==> src/rtl/motor_link_pkg.sv <==
// Shared constants, FSM state type and frame byte selection for the motor command link.
package motor_link_pkg;

  localparam int unsigned NUM_MOTORS_MAX = 10;
  localparam int unsigned FRAME_BYTES    = 5;
  localparam int unsigned DIV_W          = 15;
  localparam int unsigned STEPS_W        = 17;
  localparam int unsigned WORD_W         = DIV_W + STEPS_W;
  localparam int unsigned PART_BIT       = 7;
  localparam int unsigned FLAGS_W        = 5;

  typedef enum logic [2:0] {
    StIdle,
    StLoad,
    StBusyHi,
    StBusyLo,
    StGap
  } senderState_e;

  // Byte 0 carries the motor index, bytes 1..4 the word least-significant byte first.
  function automatic logic [7:0] frameByte(input logic [2:0]        idx,
                                           input logic [3:0]        motor,
                                           input logic [WORD_W-1:0] word);
    logic [7:0] b;
    case (idx)
      3'd0:    b = {4'h0, motor};
      3'd1:    b = word[7:0];
      3'd2:    b = word[15:8];
      3'd3:    b = word[23:16];
      3'd4:    b = word[31:24];
      default: b = 8'h00;
    endcase
    return b;
  endfunction

endpackage

==> src/rtl/motor_cmd_sender_if.sv <==
// Host command handshake between the sequencer (master) and the frame sender (slave).
interface motor_cmd_sender_if;
  import motor_link_pkg::*;

  logic               cmd_valid;
  logic               cmd_ready;
  logic [3:0]         cmd_motor;
  logic [DIV_W-1:0]   cmd_divider;
  logic [STEPS_W-1:0] cmd_steps;
  logic               cmd_reject;

  modport master (
    output cmd_valid, cmd_motor, cmd_divider, cmd_steps,
    input  cmd_ready, cmd_reject
  );

  modport slave (
    input  cmd_valid, cmd_motor, cmd_divider, cmd_steps,
    output cmd_ready, cmd_reject
  );

endinterface

==> src/rtl/motor_status_parser.sv <==
// Turns CPLD status bytes into the pending vector and a one-cycle update strobe.
module motor_status_parser
  import motor_link_pkg::*;
(
  input  logic                      CLK_SE_AR,
  input  logic                      rst_n,
  input  logic                      rx_ready,
  input  logic [7:0]                rx_data,
  output logic [NUM_MOTORS_MAX-1:0] pending,
  output logic                      status_err,
  output logic                      statusValid,
  output logic                      statusPart,
  output logic [FLAGS_W-1:0]        statusFlags
);

  logic rxPrev;
  logic rxEdge;
  logic malformed;

  assign rxEdge      = rx_ready & ~rxPrev;
  assign malformed   = (rx_data[6:5] != 2'b00);
  assign statusValid = rxEdge & ~malformed;
  assign statusPart  = rx_data[PART_BIT];
  assign statusFlags = rx_data[FLAGS_W-1:0];

  always_ff @(posedge CLK_SE_AR or negedge rst_n) begin
    if (!rst_n) begin
      rxPrev     <= 1'b0;
      status_err <= 1'b0;
      pending    <= '0;
    end else begin
      rxPrev     <= rx_ready;
      status_err <= rxEdge & malformed;
      if (statusValid) begin
        if (statusPart) pending[2*FLAGS_W-1:FLAGS_W] <= statusFlags;
        else            pending[FLAGS_W-1:0]         <= statusFlags;
      end
    end
  end

endmodule

==> src/rtl/motor_cmd_sender.sv <==
// Serializes host step commands into 5-byte UART frames and flow-controls them against
// the CPLD's reported slot occupancy plus the locally tracked unconfirmed commands.
module motor_cmd_sender
  import motor_link_pkg::*;
#(
  parameter int unsigned NUM_MOTORS  = 10,
  parameter int unsigned BYTE_GAP    = 16,
  parameter logic [23:0] ACK_TIMEOUT = 24'd2400000
) (
  input  logic                      CLK_SE_AR,
  input  logic                      rst_n,
  motor_cmd_sender_if.slave         cmdIf,
  output logic                      tx_start,
  output logic [7:0]                tx_data,
  input  logic                      tx_busy,
  input  logic                      rx_ready,
  input  logic [7:0]                rx_data,
  output logic [NUM_MOTORS_MAX-1:0] pending,
  output logic [NUM_MOTORS_MAX-1:0] inflight,
  output logic                      cmd_lost,
  output logic                      status_err
);

  localparam int unsigned      GAP_W    = $clog2(BYTE_GAP + 1);
  localparam logic [GAP_W-1:0] GAP_LAST = GAP_W'(BYTE_GAP - 1);
  localparam logic [2:0]       LAST_IDX = 3'(FRAME_BYTES - 1);

  senderState_e              state;
  logic [2:0]                byteIdx;
  logic [GAP_W-1:0]          gapCnt;
  logic [3:0]                motorQ;
  logic [WORD_W-1:0]         wordQ;
  logic [23:0]               ackTimer [NUM_MOTORS_MAX];

  logic                      statusValid;
  logic                      statusPart;
  logic [FLAGS_W-1:0]        statusFlags;
  logic [NUM_MOTORS_MAX-1:0] confirm;
  logic [NUM_MOTORS_MAX-1:0] expire;
  logic [15:0]               slotBusy;
  logic                      motorBad;
  logic                      accept;
  logic                      frameDone;

  motor_status_parser u_parser (
    .CLK_SE_AR   (CLK_SE_AR),
    .rst_n       (rst_n),
    .rx_ready    (rx_ready),
    .rx_data     (rx_data),
    .pending     (pending),
    .status_err  (status_err),
    .statusValid (statusValid),
    .statusPart  (statusPart),
    .statusFlags (statusFlags)
  );

  // Out-of-range motors are consumed through the reject path and never index the slots.
  assign slotBusy         = 16'(pending | inflight);
  assign motorBad         = 32'(cmdIf.cmd_motor) >= NUM_MOTORS;
  assign cmdIf.cmd_ready  = cmdIf.cmd_valid && (state == StIdle) &&
                            (motorBad || !slotBusy[cmdIf.cmd_motor]);
  assign cmdIf.cmd_reject = cmdIf.cmd_ready & motorBad;
  assign accept           = cmdIf.cmd_ready & ~motorBad;
  assign frameDone        = (state == StGap) && (gapCnt == GAP_LAST) && (byteIdx == LAST_IDX);

  always_ff @(posedge CLK_SE_AR or negedge rst_n) begin
    if (!rst_n) begin
      state    <= StIdle;
      tx_start <= 1'b0;
      tx_data  <= 8'h00;
      byteIdx  <= 3'd0;
      gapCnt   <= '0;
      motorQ   <= 4'd0;
      wordQ    <= '0;
    end else begin
      tx_start <= 1'b0;
      unique case (state)
        StIdle: begin
          if (accept) begin
            motorQ   <= cmdIf.cmd_motor;
            wordQ    <= {cmdIf.cmd_steps, cmdIf.cmd_divider};
            byteIdx  <= 3'd0;
            tx_data  <= frameByte(3'd0, cmdIf.cmd_motor, '0);
            tx_start <= 1'b1;
            state    <= StLoad;
          end
        end
        StLoad:   state <= StBusyHi;
        StBusyHi: if (tx_busy) state <= StBusyLo;
        StBusyLo: begin
          if (!tx_busy) begin
            gapCnt <= '0;
            state  <= StGap;
          end
        end
        StGap: begin
          if (gapCnt != GAP_LAST) begin
            gapCnt <= gapCnt + 1'b1;
          end else if (byteIdx == LAST_IDX) begin
            state <= StIdle;
          end else begin
            byteIdx  <= byteIdx + 3'd1;
            tx_data  <= frameByte(byteIdx + 3'd1, motorQ, wordQ);
            tx_start <= 1'b1;
            state    <= StLoad;
          end
        end
        default: state <= StIdle;
      endcase
    end
  end

  // A status flag of 1 confirms the slot, and beats both a timeout and a same-cycle set.
  always_comb begin
    confirm = '0;
    if (statusValid) begin
      confirm = statusPart ? {statusFlags, {FLAGS_W{1'b0}}} : {{FLAGS_W{1'b0}}, statusFlags};
    end
    expire = '0;
    for (int m = 0; m < NUM_MOTORS_MAX; m++) begin
      expire[m] = inflight[m] && (ackTimer[m] == 24'd0) && !confirm[m];
    end
  end

  always_ff @(posedge CLK_SE_AR or negedge rst_n) begin
    if (!rst_n) begin
      inflight <= '0;
      cmd_lost <= 1'b0;
      for (int m = 0; m < NUM_MOTORS_MAX; m++) ackTimer[m] <= 24'd0;
    end else begin
      cmd_lost <= |expire;
      for (int m = 0; m < NUM_MOTORS_MAX; m++) begin
        if (confirm[m] || expire[m]) begin
          inflight[m] <= 1'b0;
        end else if (frameDone && (motorQ == 4'(m))) begin
          inflight[m] <= 1'b1;
          ackTimer[m] <= ACK_TIMEOUT - 24'd1;
        end else if (inflight[m] && (ackTimer[m] != 24'd0)) begin
          ackTimer[m] <= ackTimer[m] - 24'd1;
        end
      end
    end
  end

endmodule

==> src/flat_wrapper.sv <==
// flat-port wrapper written by rule: the top's interface ports become plain ports
module motor_cmd_sender_flat import motor_link_pkg::*;
#(
  parameter int unsigned NUM_MOTORS  = 10,
  parameter int unsigned BYTE_GAP    = 16,
  parameter logic [23:0] ACK_TIMEOUT = 24'd2400000
)
  (CLK_SE_AR, rst_n, tx_start, tx_data, tx_busy, rx_ready, rx_data, pending, inflight, cmd_lost, status_err, cmdIf_cmd_valid, cmdIf_cmd_motor, cmdIf_cmd_divider, cmdIf_cmd_steps, cmdIf_cmd_ready, cmdIf_cmd_reject);
  motor_cmd_sender_if cmdIf_i ();
  input  logic CLK_SE_AR;
  input  logic rst_n;
  output logic tx_start;
  output logic [7:0] tx_data;
  input  logic tx_busy;
  input  logic rx_ready;
  input  logic [7:0] rx_data;
  output logic [NUM_MOTORS_MAX-1:0] pending;
  output logic [NUM_MOTORS_MAX-1:0] inflight;
  output logic cmd_lost;
  output logic status_err;
  input wire logic [$bits(cmdIf_i.cmd_valid)-1:0] cmdIf_cmd_valid;
  input wire logic [$bits(cmdIf_i.cmd_motor)-1:0] cmdIf_cmd_motor;
  input wire logic [$bits(cmdIf_i.cmd_divider)-1:0] cmdIf_cmd_divider;
  input wire logic [$bits(cmdIf_i.cmd_steps)-1:0] cmdIf_cmd_steps;
  output wire logic [$bits(cmdIf_i.cmd_ready)-1:0] cmdIf_cmd_ready;
  output wire logic [$bits(cmdIf_i.cmd_reject)-1:0] cmdIf_cmd_reject;
  assign cmdIf_i.cmd_valid = cmdIf_cmd_valid;
  assign cmdIf_i.cmd_motor = cmdIf_cmd_motor;
  assign cmdIf_i.cmd_divider = cmdIf_cmd_divider;
  assign cmdIf_i.cmd_steps = cmdIf_cmd_steps;
  assign cmdIf_cmd_ready = cmdIf_i.cmd_ready;
  assign cmdIf_cmd_reject = cmdIf_i.cmd_reject;
  motor_cmd_sender #(.NUM_MOTORS(NUM_MOTORS), .BYTE_GAP(BYTE_GAP), .ACK_TIMEOUT(ACK_TIMEOUT)) u_core (.CLK_SE_AR(CLK_SE_AR), .rst_n(rst_n), .cmdIf(cmdIf_i), .tx_start(tx_start), .tx_data(tx_data), .tx_busy(tx_busy), .rx_ready(rx_ready), .rx_data(rx_data), .pending(pending), .inflight(inflight), .cmd_lost(cmd_lost), .status_err(status_err));
endmodule
==> config.mk <==
export PLATFORM = asap7
export DESIGN_NAME = motor_cmd_sender_flat
export DESIGN_NICKNAME = d
export VERILOG_FILES = /design/src/rtl/motor_link_pkg.sv /design/src/rtl/motor_cmd_sender_if.sv /design/src/rtl/motor_status_parser.sv /design/src/rtl/motor_cmd_sender.sv /design/src/flat_wrapper.sv
export SDC_FILE = /design/constraint.sdc
export NUM_CORES = 1
export LEC_CHECK = 0
export ABC_CLOCK_PERIOD_IN_PS = 550
export BUFFER_PORTS_ARGS = -buffer_cell BUFx2_ASAP7_75t_R
export CAP_MARGIN = 30
export CORE_AREA = 0.8 0.8 23.4 23.6
export CORNER = WC
export DETAILED_ROUTE_END_ITERATION = 6
export DIE_AREA = 0 0 24.2 24.4
export PLACE_DENSITY = 0.88
export SLEW_MARGIN = 5
export SYNTH_ARGS = -nofsm -noshare
export SYNTH_HDL_FRONTEND = slang
export SYNTH_SLANG_ARGS = --single-unit
==> constraint.sdc <==
# times in ps, capacitances in fF
create_clock -name CLK_SE_AR -period 550 [get_ports CLK_SE_AR]
set_input_delay 82.5 -clock CLK_SE_AR [delete_from_list [all_inputs] [get_ports CLK_SE_AR]]
set_output_delay 82.5 -clock CLK_SE_AR [all_outputs]
set_load 10 [all_outputs]
Yosys cells after proc, flatten, opt, wreduce, memory -nomap -nowiden
Cells that the tools add are included.

storage, ports and cells
  output and inout bits = 33
  bits in registers = 319
  logic and storage cells = 287

cells by class
  bitwise logic cells = 20
  add/sub/neg operators = 12
  reduce and logical (&&, ||, !) cells = 129
  magnitude comparators = 2
  equality and inequality tests = 26
  mux-type cells = 66

operators with widths
  cell                                                 count
  two-way mux 24 bit                                   20
  logical NOT 24 bit                                   10
  nonzero test 24 bit                                  10
  subtractor 24 x 1 -> 24 bit (second input constant)  10
  nonzero test 2 bit                                   23
  logical AND 1 bit                                    44
  case mux 8 bit (5 select lines)                      1
  AND reduction 2 bit                                  13
  two-way mux 1 bit                                    25
  two-way mux 8 bit                                    3
  two-way mux 3 bit                                    7
  two-way mux 10 bit                                   2
  == test 4 x 3 -> 1 bit (second input constant)       4
  case mux 8 bit (2 select lines)                      1
  case mux 3 bit (5 select lines)                      1
  inverter 1 bit                                       14
  == test 3 x 2 -> 1 bit (second input constant)       4
  logical NOT 1 bit                                    11
  logical OR 1 bit                                     11
  two-way mux 5 bit                                    2
  != test 2 bit (second input constant)                5
  bitwise OR 10 bit                                    1
  case mux 5 bit (2 select lines)                      1
  OR reduction 10 bit                                  1
  other kinds (20)                                     31

Depth between registers and ports, before layout
Gate-level depths: netlist of the first run.

  word-level depth = 9
  gate-level depth with buffers = 10

Hierarchy
Synthesis of the first run repeated with hierarchy kept, for this count alone.

second synthesis, totals
  cell total of the unflattened synthesis = 1992
  area, all modules = 279.717 um^2

modules (own cells, without submodules)
  module               times used  cells each  sequential area each (um^2)  area an instance (um^2)
  motor_cmd_sender     1           1933        116.378                      271.028
  motor_status_parser  1           59          4.549                        8.690

Worst setup path after synthesis of the first run
OpenSTA, ideal clock, no wires.

  path kind = register -> register
  from = register u_core.gapCnt[1]
  to = register u_core.ackTimer[73] (netlist bit)
  clock period less this slack = 572.7 ps
  buffers on the path = 2
  stages on the path, launching flop included = 9
  slack = -22.7 ps
  arrival = 539.8 ps
  cell sequence = DFFASRHQNx1 -> OR4x1 -> OR4x1 -> OR4x2 -> NOR3x2 -> OR2x2 -> BUFx6f -> OA211x2 -> BUFx3

between the ends
  word-level cells in the longest chain between the ends = 6
  elaborated cells on any way between the ends = 7
  those cells by class = 1 x eq/ne; 1 x mux; 5 x reduce/logical

RTL lines
  element                            RTL line                 source
  start: declaration                 motor_cmd_sender.sv:30   logic [GAP_W-1:0] gapCnt;
  start signal: assignment           motor_cmd_sender.sv:98   gapCnt <= gapCnt + 1'b1;
  == test 5 x 4 -> 1 bit *           motor_cmd_sender.sv:64   assign frameDone = (state == StGap) && (gapCnt == GAP_LAST) && (byteIdx == LAST_IDX);
  logical AND 1 bit * (2 in series)  motor_cmd_sender.sv:64
  logical AND 1 bit *                motor_cmd_sender.sv:135  end else if (frameDone && (motorQ == 4'(m))) begin
  nonzero test 2 bit (no line)       -
  AND reduction 2 bit (no line)      -
  end signal: indexed assignment     motor_cmd_sender.sv:137  ackTimer[m] <= ACK_TIMEOUT - 24'd1;
  end signal: indexed assignment     motor_cmd_sender.sv:139  ackTimer[m] <= ackTimer[m] - 24'd1;
  end: declaration                   motor_cmd_sender.sv:33   logic [23:0] ackTimer [NUM_MOTORS_MAX];

Mark *: on every way between the ends. The rest lies on a longest branch, timed or not.
A chain may end at the register's enable or synchronous reset.

Worst setup path after layout of the first run
  from = register u_core.inflight[4]
  to = output cmdIf_cmd_ready

between the ends
  word-level cells in the longest chain between the ends = 6

RTL lines
  element                                  RTL line                 source
  start: declaration                       motor_cmd_sender.sv:19   output logic [NUM_MOTORS_MAX-1:0] inflight,
  start signal: assignment                 motor_cmd_sender.sv:127  inflight <= '0;
  start signal: indexed assignment         motor_cmd_sender.sv:134  inflight[m] <= 1'b0;
  start signal: indexed assignment         motor_cmd_sender.sv:136  inflight[m] <= 1'b1;
  bitwise OR 10 bit                        motor_cmd_sender.sv:58   assign slotBusy = 16'(pending | inflight);
  binary-select mux 1 bit (select 4 bit)   motor_cmd_sender.sv:61   (motorBad || !slotBusy[cmdIf.cmd_motor]);
  two-way mux 1 bit (implied by the code)  motor_cmd_sender.sv:61
  logical NOT 1 bit                        motor_cmd_sender.sv:61
  logical OR 1 bit                         motor_cmd_sender.sv:61
  logical AND 1 bit                        motor_cmd_sender.sv:60   assign cmdIf.cmd_ready = cmdIf.cmd_valid && (state == StIdle) &&
  end: declaration                         flat_wrapper.sv:25       output wire logic [$bits(cmdIf_i.cmd_ready)-1:0] cmdIf_cmd_ready;

Every way passes these cells. The select of a mux whose other input is x is not followed.

==> results.txt, run 1 <==
Yosys reg bits: 319
Num ports: 82
Standard cell area after detailed placement: 307.0 um^2
Hold Path Origin: tx_busy
M2 routed wirelength after detailed routing: 1810 um
Global route total overflow: 0
DIE WIDTH: 24.20 um
WL M3: 3170 um
Arr. time, crit path: 499 ps
Crit-path max FO: 2
Global-route wire length before repair: 9568 um
Root Driver: BUFx8
Core Rows: 84
Die Height: 24.40 um
Skew-Pair Late Insertion Delay: 129 ps
CTS Sinks: 319
# H-tree levels: 1
Starting density of the core: 53.93%
Reported leakage power: 3437 nW
Run status: finished, violations left
Antenna Nets Post-Route: 0
Failing checks: setup timing
Commonest non-fill, non-tap cells in the layout: DFFASRHQNx1, TIEHIx1, BUFx2
TritonCTS clock tree: built
Router iterations before antenna repair: 5
Global Route M2 Usage: 27.58%
M4 routing resource usage after global routing: 1.980%
DRC violation total after the first TritonRoute iteration: 610
Primary flip-flop cell chosen by synthesis mapping: DFFASRHQNx1
R2R Path Start: u_core.gapCnt[1]
Type of the setup path with the least slack: reg2out
Type of destination of the critical path: primary output
Tmin final: 581.2 ps
Required time worst endpoint: 468 ps
Overall routed net length: 5977 um
DRC Markers: 0
Post-detail-place hpwl: 4446 um
DR WL/cell: 2.258 um
Number of hold-slack violations in the final timing report: 0
IO buf count: 81
M3 track utilization from global routing: 26.73%
Via/cell ratio: 8.056
Sequential-to-total area share from yosys stat: 43.80%
Maximum count of clock buffers along a single path: 3
Total power: 1.644 mW
Largest net degree at the start of global routing: 80
Post-route clock skew: 14.33 ps
DR vias: 21320
Setup repair after global routing missed its margin: yes
Share of async-settable or async-resettable flops after synthesis: 100.0%
Max Fclk: 1.721 GHz
Num CTS Buffers: 19
Post-Place Setup Slack: -5.307 ps
Count of unique library cells instantiated by Yosys: 42
Portion of the clock cycle consumed by the worst path in the final layout: 105.7%
Final standard cell area without fillers: 318.0 um^2
Worst Hold Slack: 15.46 ps
Category of the worst setup path launch point: register
Final worst slack: -31.20 ps
Min-Delay Path Class: in2reg
Fraction of layout cells with a size suffix above 1: 28.08%
Final weighted congestion in routability-driven placement: 0.6032
Reg clk slew, reported paths: 25 ps
Count of placed standard cells in the final layout, fillers left out: 2647
Pins Over Slew Limit: 0
MaxCap Viol Count: 0
Filler cell count: 2296
Synthesis Warnings: 1
Startpoint of the worst setup timing path: u_core.inflight[4]
Relative max-transition margin: 28.10%
Placeable Area: 511.9 um^2
Slew of the pin with the lowest slew margin: 230.1 ps
Peak-usage layer in the global routing report: M2
Number of global-route vias before repair: 19430
PwrDens: 5171 mW/mm^2
Post-synthesis instance area: 276.1 um^2
Layout net count: 2518
Synthesized area per cell: 0.1417 um^2
Area Overhead vs Synth: 15.17%
Combined global-route utilization of all metal layers: 12.15%
Peak supply drop: 2.416 mV
Final-report setup violation count: 4
Detail Route M4 WL: 797 um
Cell count after placement: 2587
Antenna diodes: 0
Die area: 590.5 um^2
Cells after synthesis: 1948
-- metrics by stage --
stage / utilization [%] / TNS (ps)
floorplan: - / -48.05
global placement: 59.97 / 0
detailed placement: 59.97 / -28.90
CTS: 61.88 / -37.67
global route: 62.12 / -132.5
finish: 62.12 / -64.91
-- area by class of cell --
cell class | count | area (um^2) | area share, %
Tie cell | 319 | 13.95 | 4.388
Inverter | 208 | 9.273 | 2.916
Tap cell | 168 | 4.899 | 1.541
Clock inverter | 2 | 0.3937 | 0.1238
Clock buffer | 29 | 7.217 | 2.270
Timing Repair Buffer | 267 | 21.11 | 6.639
Sequential cell | 319 | 120.9 | 38.03
Multi-Input combinational cell | 1335 | 140.2 | 44.09
-- kinds of logic after synthesis --
logic type / Yosys count / share of synthesized area, %
AND/OR/NAND/NOR: 805 / 28.00
AO/OA/AOI/OAI: 451 / 17.89
flip-flops: 319 / 43.80
buffers and inverters: 293 / 5.708
XOR/XNOR: 79 / 4.589
other: 1 / 0.01584
-- routing by layer --
| layer | part of all wire, % | vias to the layer above |
|---|---|---|
| M1 | - | 7675 |
| M2 | 30 | 11720 |
| M3 | 53 | 1771 |
| M4 | 13 | 161 |
| M5 | 3.3 | 0 |
| M6 | 0 | 0 |
| M7 | 0 | - |
-- power breakdown --
group	total, mW	switching (mW)	leakage (nW)	internal (mW)
clock	0.399	0.184	156	0.214
sequential	0.649	0.0674	787	0.581
combinational	0.597	0.327	2490	0.267
total	1.64	0.579	3440	1.06
-- repair_timing --
item / CTS / global route
setup buffers: 18 / 7
resized for setup: 13 / 21
cloned: 0 / 1
endpoints found under the setup margin: 11 / 73
pin swaps: 9 / 10
endpoints found under the hold margin: 71 / 6
hold buffers: 3 / 1
-- critical path, stage by stage, from the launching register on --
cell	delay, ps
DFFASRHQNx1	98
AND2x2	41
AOI211x1	35
OR5x1	82
AND3x4	44
INVx2	11
OR2x2	26
BUFx6f	33
-- registers in the layout, indices dropped and copies added, names as in the netlist --
signal	flops
u_core.u_parser.pending	10
u_core.wordQ	32
u_core.inflight	10
u_core.tx_start	1
u_core.tx_data	8
u_core.cmd_lost	1
u_core.u_parser.rxPrev	1
u_core.ackTimer	240
u_core.motorQ	4
u_core.u_parser.status_err	1
u_core.gapCnt	5
u_core.byteIdx	3
u_core.state	3
-- path summary, 6_finish.rpt --
kind / slack (ps) / endpoint / depth (start not counted)
max: -31 / cmdIf_cmd_ready / 7
min: 15 / u_core.state[0] / 4
max reg2reg: -14 / u_core.ackTimer[146] / 8
min reg2reg: 80 / u_core.ackTimer[167] / 1
max in group asynchronous: 324 / u_core.ackTimer[37] / 4
min in group asynchronous: 17 / u_core.ackTimer[172] / 3
-- Yosys cell counts, types with 26 or more instances --
| master | number | area share (%) |
|---|---|---|
| AOI21x1 | 44 | 1.9 |
| NAND2x1 | 133 | 4.2 |
| INVx1 | 202 | 3.2 |
| DFFASRHQNx1 | 319 | 44 |
| OR2x2 | 65 | 2.1 |
| OR4x1 | 38 | 1.4 |
| AND4x1 | 130 | 4.8 |
| OR3x1 | 87 | 2.8 |
| OAI21x1 | 61 | 2.6 |
| BUFx2 | 73 | 1.9 |
| NOR2x1 | 28 | 0.89 |
| AND3x1 | 137 | 4.3 |
| XNOR2x2 | 46 | 2.7 |
| XOR2x2 | 33 | 1.9 |
| AO21x1 | 130 | 4.1 |
| OA21x2 | 112 | 4.1 |
| AND2x2 | 84 | 2.7 |
| OA211x2 | 26 | 1.1 |
| AND5x1 | 52 | 2.2 |
No activity file was read; power rests on OpenSTA's default activity.
==> inputs of run 2 (changes only) <==
Settings changed: ABC_CLOCK_PERIOD_IN_PS 550 to 670, PLACE_DENSITY 0.88 to 0.86, SETUP_SLACK_MARGIN set to 2.0.
Clock period 550 ps to 670 ps, I/O delays scaled along.
==> run 2 against run 1 <==
  * The run now ends clean
  * Largest cell class unchanged
  * Routed wire length is 4.5% lower
  * Utilization shrank 2.3 points
  * Hold slack got worse by 5.0 ps
  * Non-clock buffer count is 139 lower
  * Via count fell by 4.8%
  * Global-route usage is 0.63 points lower
  * Clock-buffer cell count is 3 lower
  * Sequential share of layout area up 1.4 points
  * Sequential power decreased by 15%
  * Critical endpoint unchanged
  * Clock power decreased by 13%
==> results.txt, run 2 (synthesized netlist as in run 1, its figures left out) <==
Combined global-route utilization of all metal layers: 11.52% (-0.63 points)
R2R Path Start: u_core.gapCnt[3]
TritonCTS clock tree: built
Overall routed net length: 5709 um (-4.5%)
Run status: completed
Die area: 590.5 um^2 (unchanged)
Required time worst endpoint: 570 ps (+102 ps)
Antenna diodes: 0 (unchanged)
Timing endpoint of the critical path: cmdIf_cmd_ready
Via/cell ratio: 8.078 (+0.28%)
Max Fclk: 1.538 GHz
Peak supply drop: 2.003 mV (-17%)
Standard cell area after detailed placement: 297.3 um^2 (-3.2%)
Total power: 1.335 mW (-19%)
Filler cell count: 2389 (+4.1%)
Endpoint of the most critical register-to-register path: u_core.ackTimer[127]
Largest stage delay on the critical path: 90 ps (-8 ps)
Skew-Pair Late Insertion Delay: 135 ps (+7 ps)
Die Height: 24.40 um (unchanged)
Setup repair after global routing missed its margin: no
Reported leakage power: 3165 nW (-7.9%)
Root Driver: BUFx8
Depth of the worst register-to-register path: 6 (-2)
Worst Hold Slack: 10.49 ps (-4.970 ps)
# H-tree levels: 1 (unchanged)
Post-detail-place hpwl: 4190 um (-5.7%)
Final weighted congestion in routability-driven placement: 0.5904 (-2.1%)
Fraction of the core area covered by cells at the end of the flow: 59.85% (-2.3 points)
Fraction of layout cells with a size suffix above 1: 23.34% (-4.7 points)
CTS Sinks: 319 (unchanged)
Count of placed standard cells in the final layout, fillers left out: 2512 (-5.1%)
Router iterations before antenna repair: 5 (unchanged)
Type of destination of the critical path: primary output
PwrDens: 4357 mW/mm^2 (-16%)
Antenna Nets Post-Route: 0 (unchanged)
Category of the worst setup path launch point: register
Number of hold-slack violations in the final timing report: 0 (unchanged)
Type of the setup path with the least slack: reg2out
Min-Delay Path Class: in2async
Relative max-transition margin: 34.06% (+6.0 points)
Global route total overflow: 0 (unchanged)
IO buf count: 81 (unchanged)
Num CTS Buffers: 20 (+1)
MaxCap Viol Count: 0 (unchanged)
Post-route clock skew: 15.35 ps (+1.019 ps)
Slew of the pin with the lowest slew margin: 211.0 ps (-19.06 ps)
Register ranked first by flip-flop count: u_core.ackTimer
Area Overhead vs Synth: 10.98%
Portion of the clock cycle consumed by the worst path in the final layout: 97.04%
Cell-by-cell trace of the critical path: AND4x1 -> NAND2x1 -> OR5x1 -> AND3x1 -> INVx1 -> OR2x2 -> BUFx2
Starting density of the core: 53.93% (unchanged)
Arr. time, crit path: 550 ps (+51 ps)
Cell count after placement: 2467 (-4.6%)
DIE WIDTH: 24.20 um (unchanged)
Largest net degree at the start of global routing: 74 (-7.5%)
DRC violation total after the first TritonRoute iteration: 677 (+11%)
Largest registers in the final layout: u_core.ackTimer: 240 flops, u_core.wordQ: 32 flops
Commonest non-fill, non-tap cells in the layout: DFFASRHQNx1, TIEHIx1, INVx1
Reg clk slew, reported paths: 23 ps (-2 ps)
Num ports: 82 (unchanged)
Placeable Area: 511.9 um^2 (unchanged)
Register Area: 120.9 um^2 (unchanged)
Reg-to-reg slack, setup: 34 ps (+49 ps)
Post-Place Setup Slack: 26.33 ps (+31.64 ps)
Maximum count of clock buffers along a single path: 3 (unchanged)
Largest register FFs: 240 (unchanged)
Final-report setup violation count: 0 (-4)
Pins Over Slew Limit: 0 (unchanged)
Final worst slack: 19.86 ps (+51.06 ps)
Number of global-route vias before repair: 18490 (-4.9%)
Area used by multi-input combinational logic: 139.4 um^2 (-0.60%)
Core Rows: 84 (unchanged)
Setup total negative slack: 0 ps (+64.91 ps)
Max stage delay cell, worst path: DFFASRHQNx1
DR WL/cell: 2.273 um (+0.65%)
Tmin final: 650.1 ps
DR vias: 20290 (-4.8%)
Crit-path max FO: 4 (+2)
Startpoint of the worst setup timing path: u_core.state[1]
Layout net count: 2380 (-5.5%)
Final standard cell area without fillers: 306.4 um^2 (-3.6%)
Global-route wire length before repair: 9114 um (-4.7%)
DRC Markers: 0 (unchanged)
==> run 2: final cells by class <==
type	instances	share of cell area, %
Multi-Input combinational cell	1335	45.48
Sequential cell	319	39.47
Tie cell	319	4.554
Timing Repair Buffer	128	3.183
Inverter	208	3.012
Clock buffer	26	2.341
Tap cell	168	1.599
Clock inverter	9	0.3616
==> run 2: critical path: cells and delay by family (launching register included) <==
kind | cells | cell delay [ps]
DFF | 1 | 90
buffers and inverters | 2 | 77
and+or+nand+nor | 5 | 247
==> run 2: report_power, final <==
part,switching [mW],internal [mW]
Clock,0.164,0.184
Combinational,0.244,0.192
Sequential,0.0719,0.477
Total,0.479,0.853
==> run 2: per-layer routing <==
metal / GRT usage, % / up-vias / wire (um)
M1: - / 7402 / -
M2: 27.27 / 11130 / 1824
M3: 24.64 / 1622 / 2981
M4: 1.914 / 141 / 735
M5: 2.269 / 2 / 162
M6: 0 / 0 / 5
M7: 0 / - / 0
==> run 2: how the worst min path moves through the flow <==
stage | cells after the start | startpoint | to | slack, ps
CTS | 2 | rst_n | u_core.ackTimer[64] | 15
floorplan | 0 | rst_n | u_core.ackTimer[0] | 72
global placement | 1 | u_core.ackTimer[191] | u_core.ackTimer[191] | 79
global route | 2 | rst_n | u_core.ackTimer[53] | 11
finish | 2 | rst_n | u_core.ackTimer[52] | 10
detailed placement | 1 | u_core.ackTimer[119] | u_core.ackTimer[119] | 81
==> run 2: timing repair <==
action                                 in CTS  in global routing
setup endpoints to repair                   1                  3
endpoints found under the hold margin      70                  0
setup buffers                               4                  3
resized for setup                           0                  1
hold buffers                                3                  0
pin swaps                                   0                  1
==> inputs of run 3 (changes only) <==
Settings changed: ABC_CLOCK_PERIOD_IN_PS 670 to 840.
Clock period 670 ps to 840 ps, I/O delays scaled along.
==> run 3 against run 2 <==
  * Global-route usage decreased by 0.18 points
  * Register-to-register slack better by 87 ps
  * Critical path depth did not move
  * Critical path type unchanged
==> results.txt, run 3 (synthesized netlist as in run 1, its figures left out) <==
Run status: completed
# H-tree levels: 1 (unchanged)
Post-Place Setup Slack: 143.6 ps (+117.3 ps)
R2R Path Start: u_core.gapCnt[0]
Layout net count: 2348 (-1.3%)
Reg-to-reg slack, setup: 121 ps (+87 ps)
Reported leakage power: 3109 nW (-1.8%)
Via/cell ratio: 8.200 (+1.5%)
Global route total overflow: 0 (unchanged)
Skew-Pair Late Insertion Delay: 132 ps (-4 ps)
Crit-path max FO: 17 (+13)
Largest registers in the final layout: u_core.ackTimer: 240 flops, u_core.wordQ: 32 flops
Portion of the clock cycle consumed by the worst path in the final layout: 90.50%
Fraction of layout cells with a size suffix above 1: 22.20% (-1.1 points)
DR WL/cell: 2.259 um (-0.62%)
IO buf count: 81 (unchanged)
Maximum count of clock buffers along a single path: 3 (unchanged)
Cell count after placement: 2444 (-0.93%)
Area Overhead vs Synth: 10.00%
Router iterations before antenna repair: 4 (-1)
Reg clk slew, reported paths: 22 ps (about the same)
Tmin final: 760.2 ps
Standard cell area after detailed placement: 295.6 um^2 (-0.58%)
Min-Delay Path Class: in2async
Largest register FFs: 240 (unchanged)
Number of hold-slack violations in the final timing report: 0 (unchanged)
Peak supply drop: 1.615 mV (-19%)
Overall routed net length: 5599 um (-1.9%)
Category of the worst setup path launch point: register
Final-report setup violation count: 0 (unchanged)
Max Fclk: 1.315 GHz
Combined global-route utilization of all metal layers: 11.34% (-0.18 points)
Count of placed standard cells in the final layout, fillers left out: 2479 (-1.3%)
DRC violation total after the first TritonRoute iteration: 670 (-1.0%)
CTS Sinks: 319 (unchanged)
Pins Over Slew Limit: 0 (unchanged)
Final standard cell area without fillers: 303.7 um^2 (-0.88%)
Required time worst endpoint: 714 ps (+144 ps)
Total power: 1.057 mW (-21%)
Antenna Nets Post-Route: 0 (unchanged)
Setup repair after global routing missed its margin: no
Number of gates given a new drive strength after cts: 0 (unchanged)
Depth of the worst register-to-register path: 7 (+1)
Type of destination of the critical path: primary output
Final weighted congestion in routability-driven placement: 0.5870 (-0.58%)
Type of the setup path with the least slack: reg2out
Arr. time, crit path: 634 ps (+85 ps)
MaxCap Viol Count: 0 (unchanged)
Die area: 590.5 um^2 (unchanged)
Die Height: 24.40 um (unchanged)
Starting density of the core: 53.93% (unchanged)
Setup total negative slack: 0 ps (unchanged)
Number of global-route vias before repair: 18150 (-1.8%)
Register ranked first by flip-flop count: u_core.ackTimer
Slew of the pin with the lowest slew margin: 274.9 ps (+63.93 ps)
PwrDens: 3479 mW/mm^2 (-20%)
DR vias: 20330 (+0.17%)
Largest net degree at the start of global routing: 92 (+24%)
Placeable Area: 511.9 um^2 (unchanged)
Global-route wire length before repair: 8970 um (-1.6%)
Post-route clock skew: 12.79 ps (-2.562 ps)
Fraction of the core area covered by cells at the end of the flow: 59.33% (-0.53 points)
Num ports: 82 (unchanged)
Root Driver: BUFx8
DRC Markers: 0 (unchanged)
Num CTS Buffers: 20 (unchanged)
Core Rows: 84 (unchanged)
Commonest non-fill, non-tap cells in the layout: DFFASRHQNx1, TIEHIx1, INVx1
Antenna diodes: 0 (unchanged)
Post-detail-place hpwl: 4094 um (-2.3%)
Endpoint of the most critical register-to-register path: u_core.ackTimer[221]
Filler cell count: 2386 (-0.13%)
TritonCTS clock tree: built
Relative max-transition margin: 14.08% (-20 points)
DIE WIDTH: 24.20 um (unchanged)
Worst Hold Slack: 5.563 ps (-4.925 ps)
Final worst slack: 79.79 ps (+59.93 ps)
[run 3: final cells by class]
type	instances	area [um^2]	share of cell area (%)
well taps	168	4.899	1.613
clock buffers	28	7.567	2.491
multi-input cells	1335	139.4	45.89
clock inverters	6	0.4957	0.1632
tie cells	319	13.95	4.594
repair buffers	96	7.290	2.400
inverters	208	9.215	3.034
flip-flops and latches	319	120.9	39.82
[run 3: routing by layer]
| layer | track usage (%) | routed length, um |
|---|---|---|
| M5 | 2.214 | 154 |
| M7 | 0 | 0 |
| M4 | 1.993 | 701 |
| M3 | 24.23 | 2906 |
| M6 | 0 | 0 |
| M2 | 26.79 | 1836 |
[run 3: worst max-delay path: stages, from the launching register on]
cell,delay [ps]
DFFASRHQNx1,118
AND4x1,77
NAND2x1,29
OR5x1,75
AND3x1,82
INVx1,29
OR2x2,34
BUFx2,56
[run 3: worst max path at each step]
stage                           end  depth (start not counted)               start
6_report            cmdIf_cmd_ready                          7     u_core.state[1]
3_5_place_dp   u_core.ackTimer[221]                          7    u_core.gapCnt[0]
4_1_cts             cmdIf_cmd_ready                          7     u_core.state[2]
3_3_place_gp   u_core.ackTimer[221]                          7    u_core.gapCnt[0]
5_1_grt             cmdIf_cmd_ready                          7     u_core.state[2]
2_1_floorplan       cmdIf_cmd_ready                          7  u_core.inflight[2]
[run 3: power breakdown]
part	leakage, nW	switching, mW	internal [mW]	total [mW]
Clock	170	0.125	0.150	0.275
Combinational	2150	0.185	0.149	0.336
Sequential	787	0.0641	0.381	0.446
Total	3110	0.373	0.680	1.06
[run 3: timing repair]
action / CTS / global route
setup buffers: 0 / 0
endpoints found under the hold margin: 0 / 1
hold buffers: 0 / 1
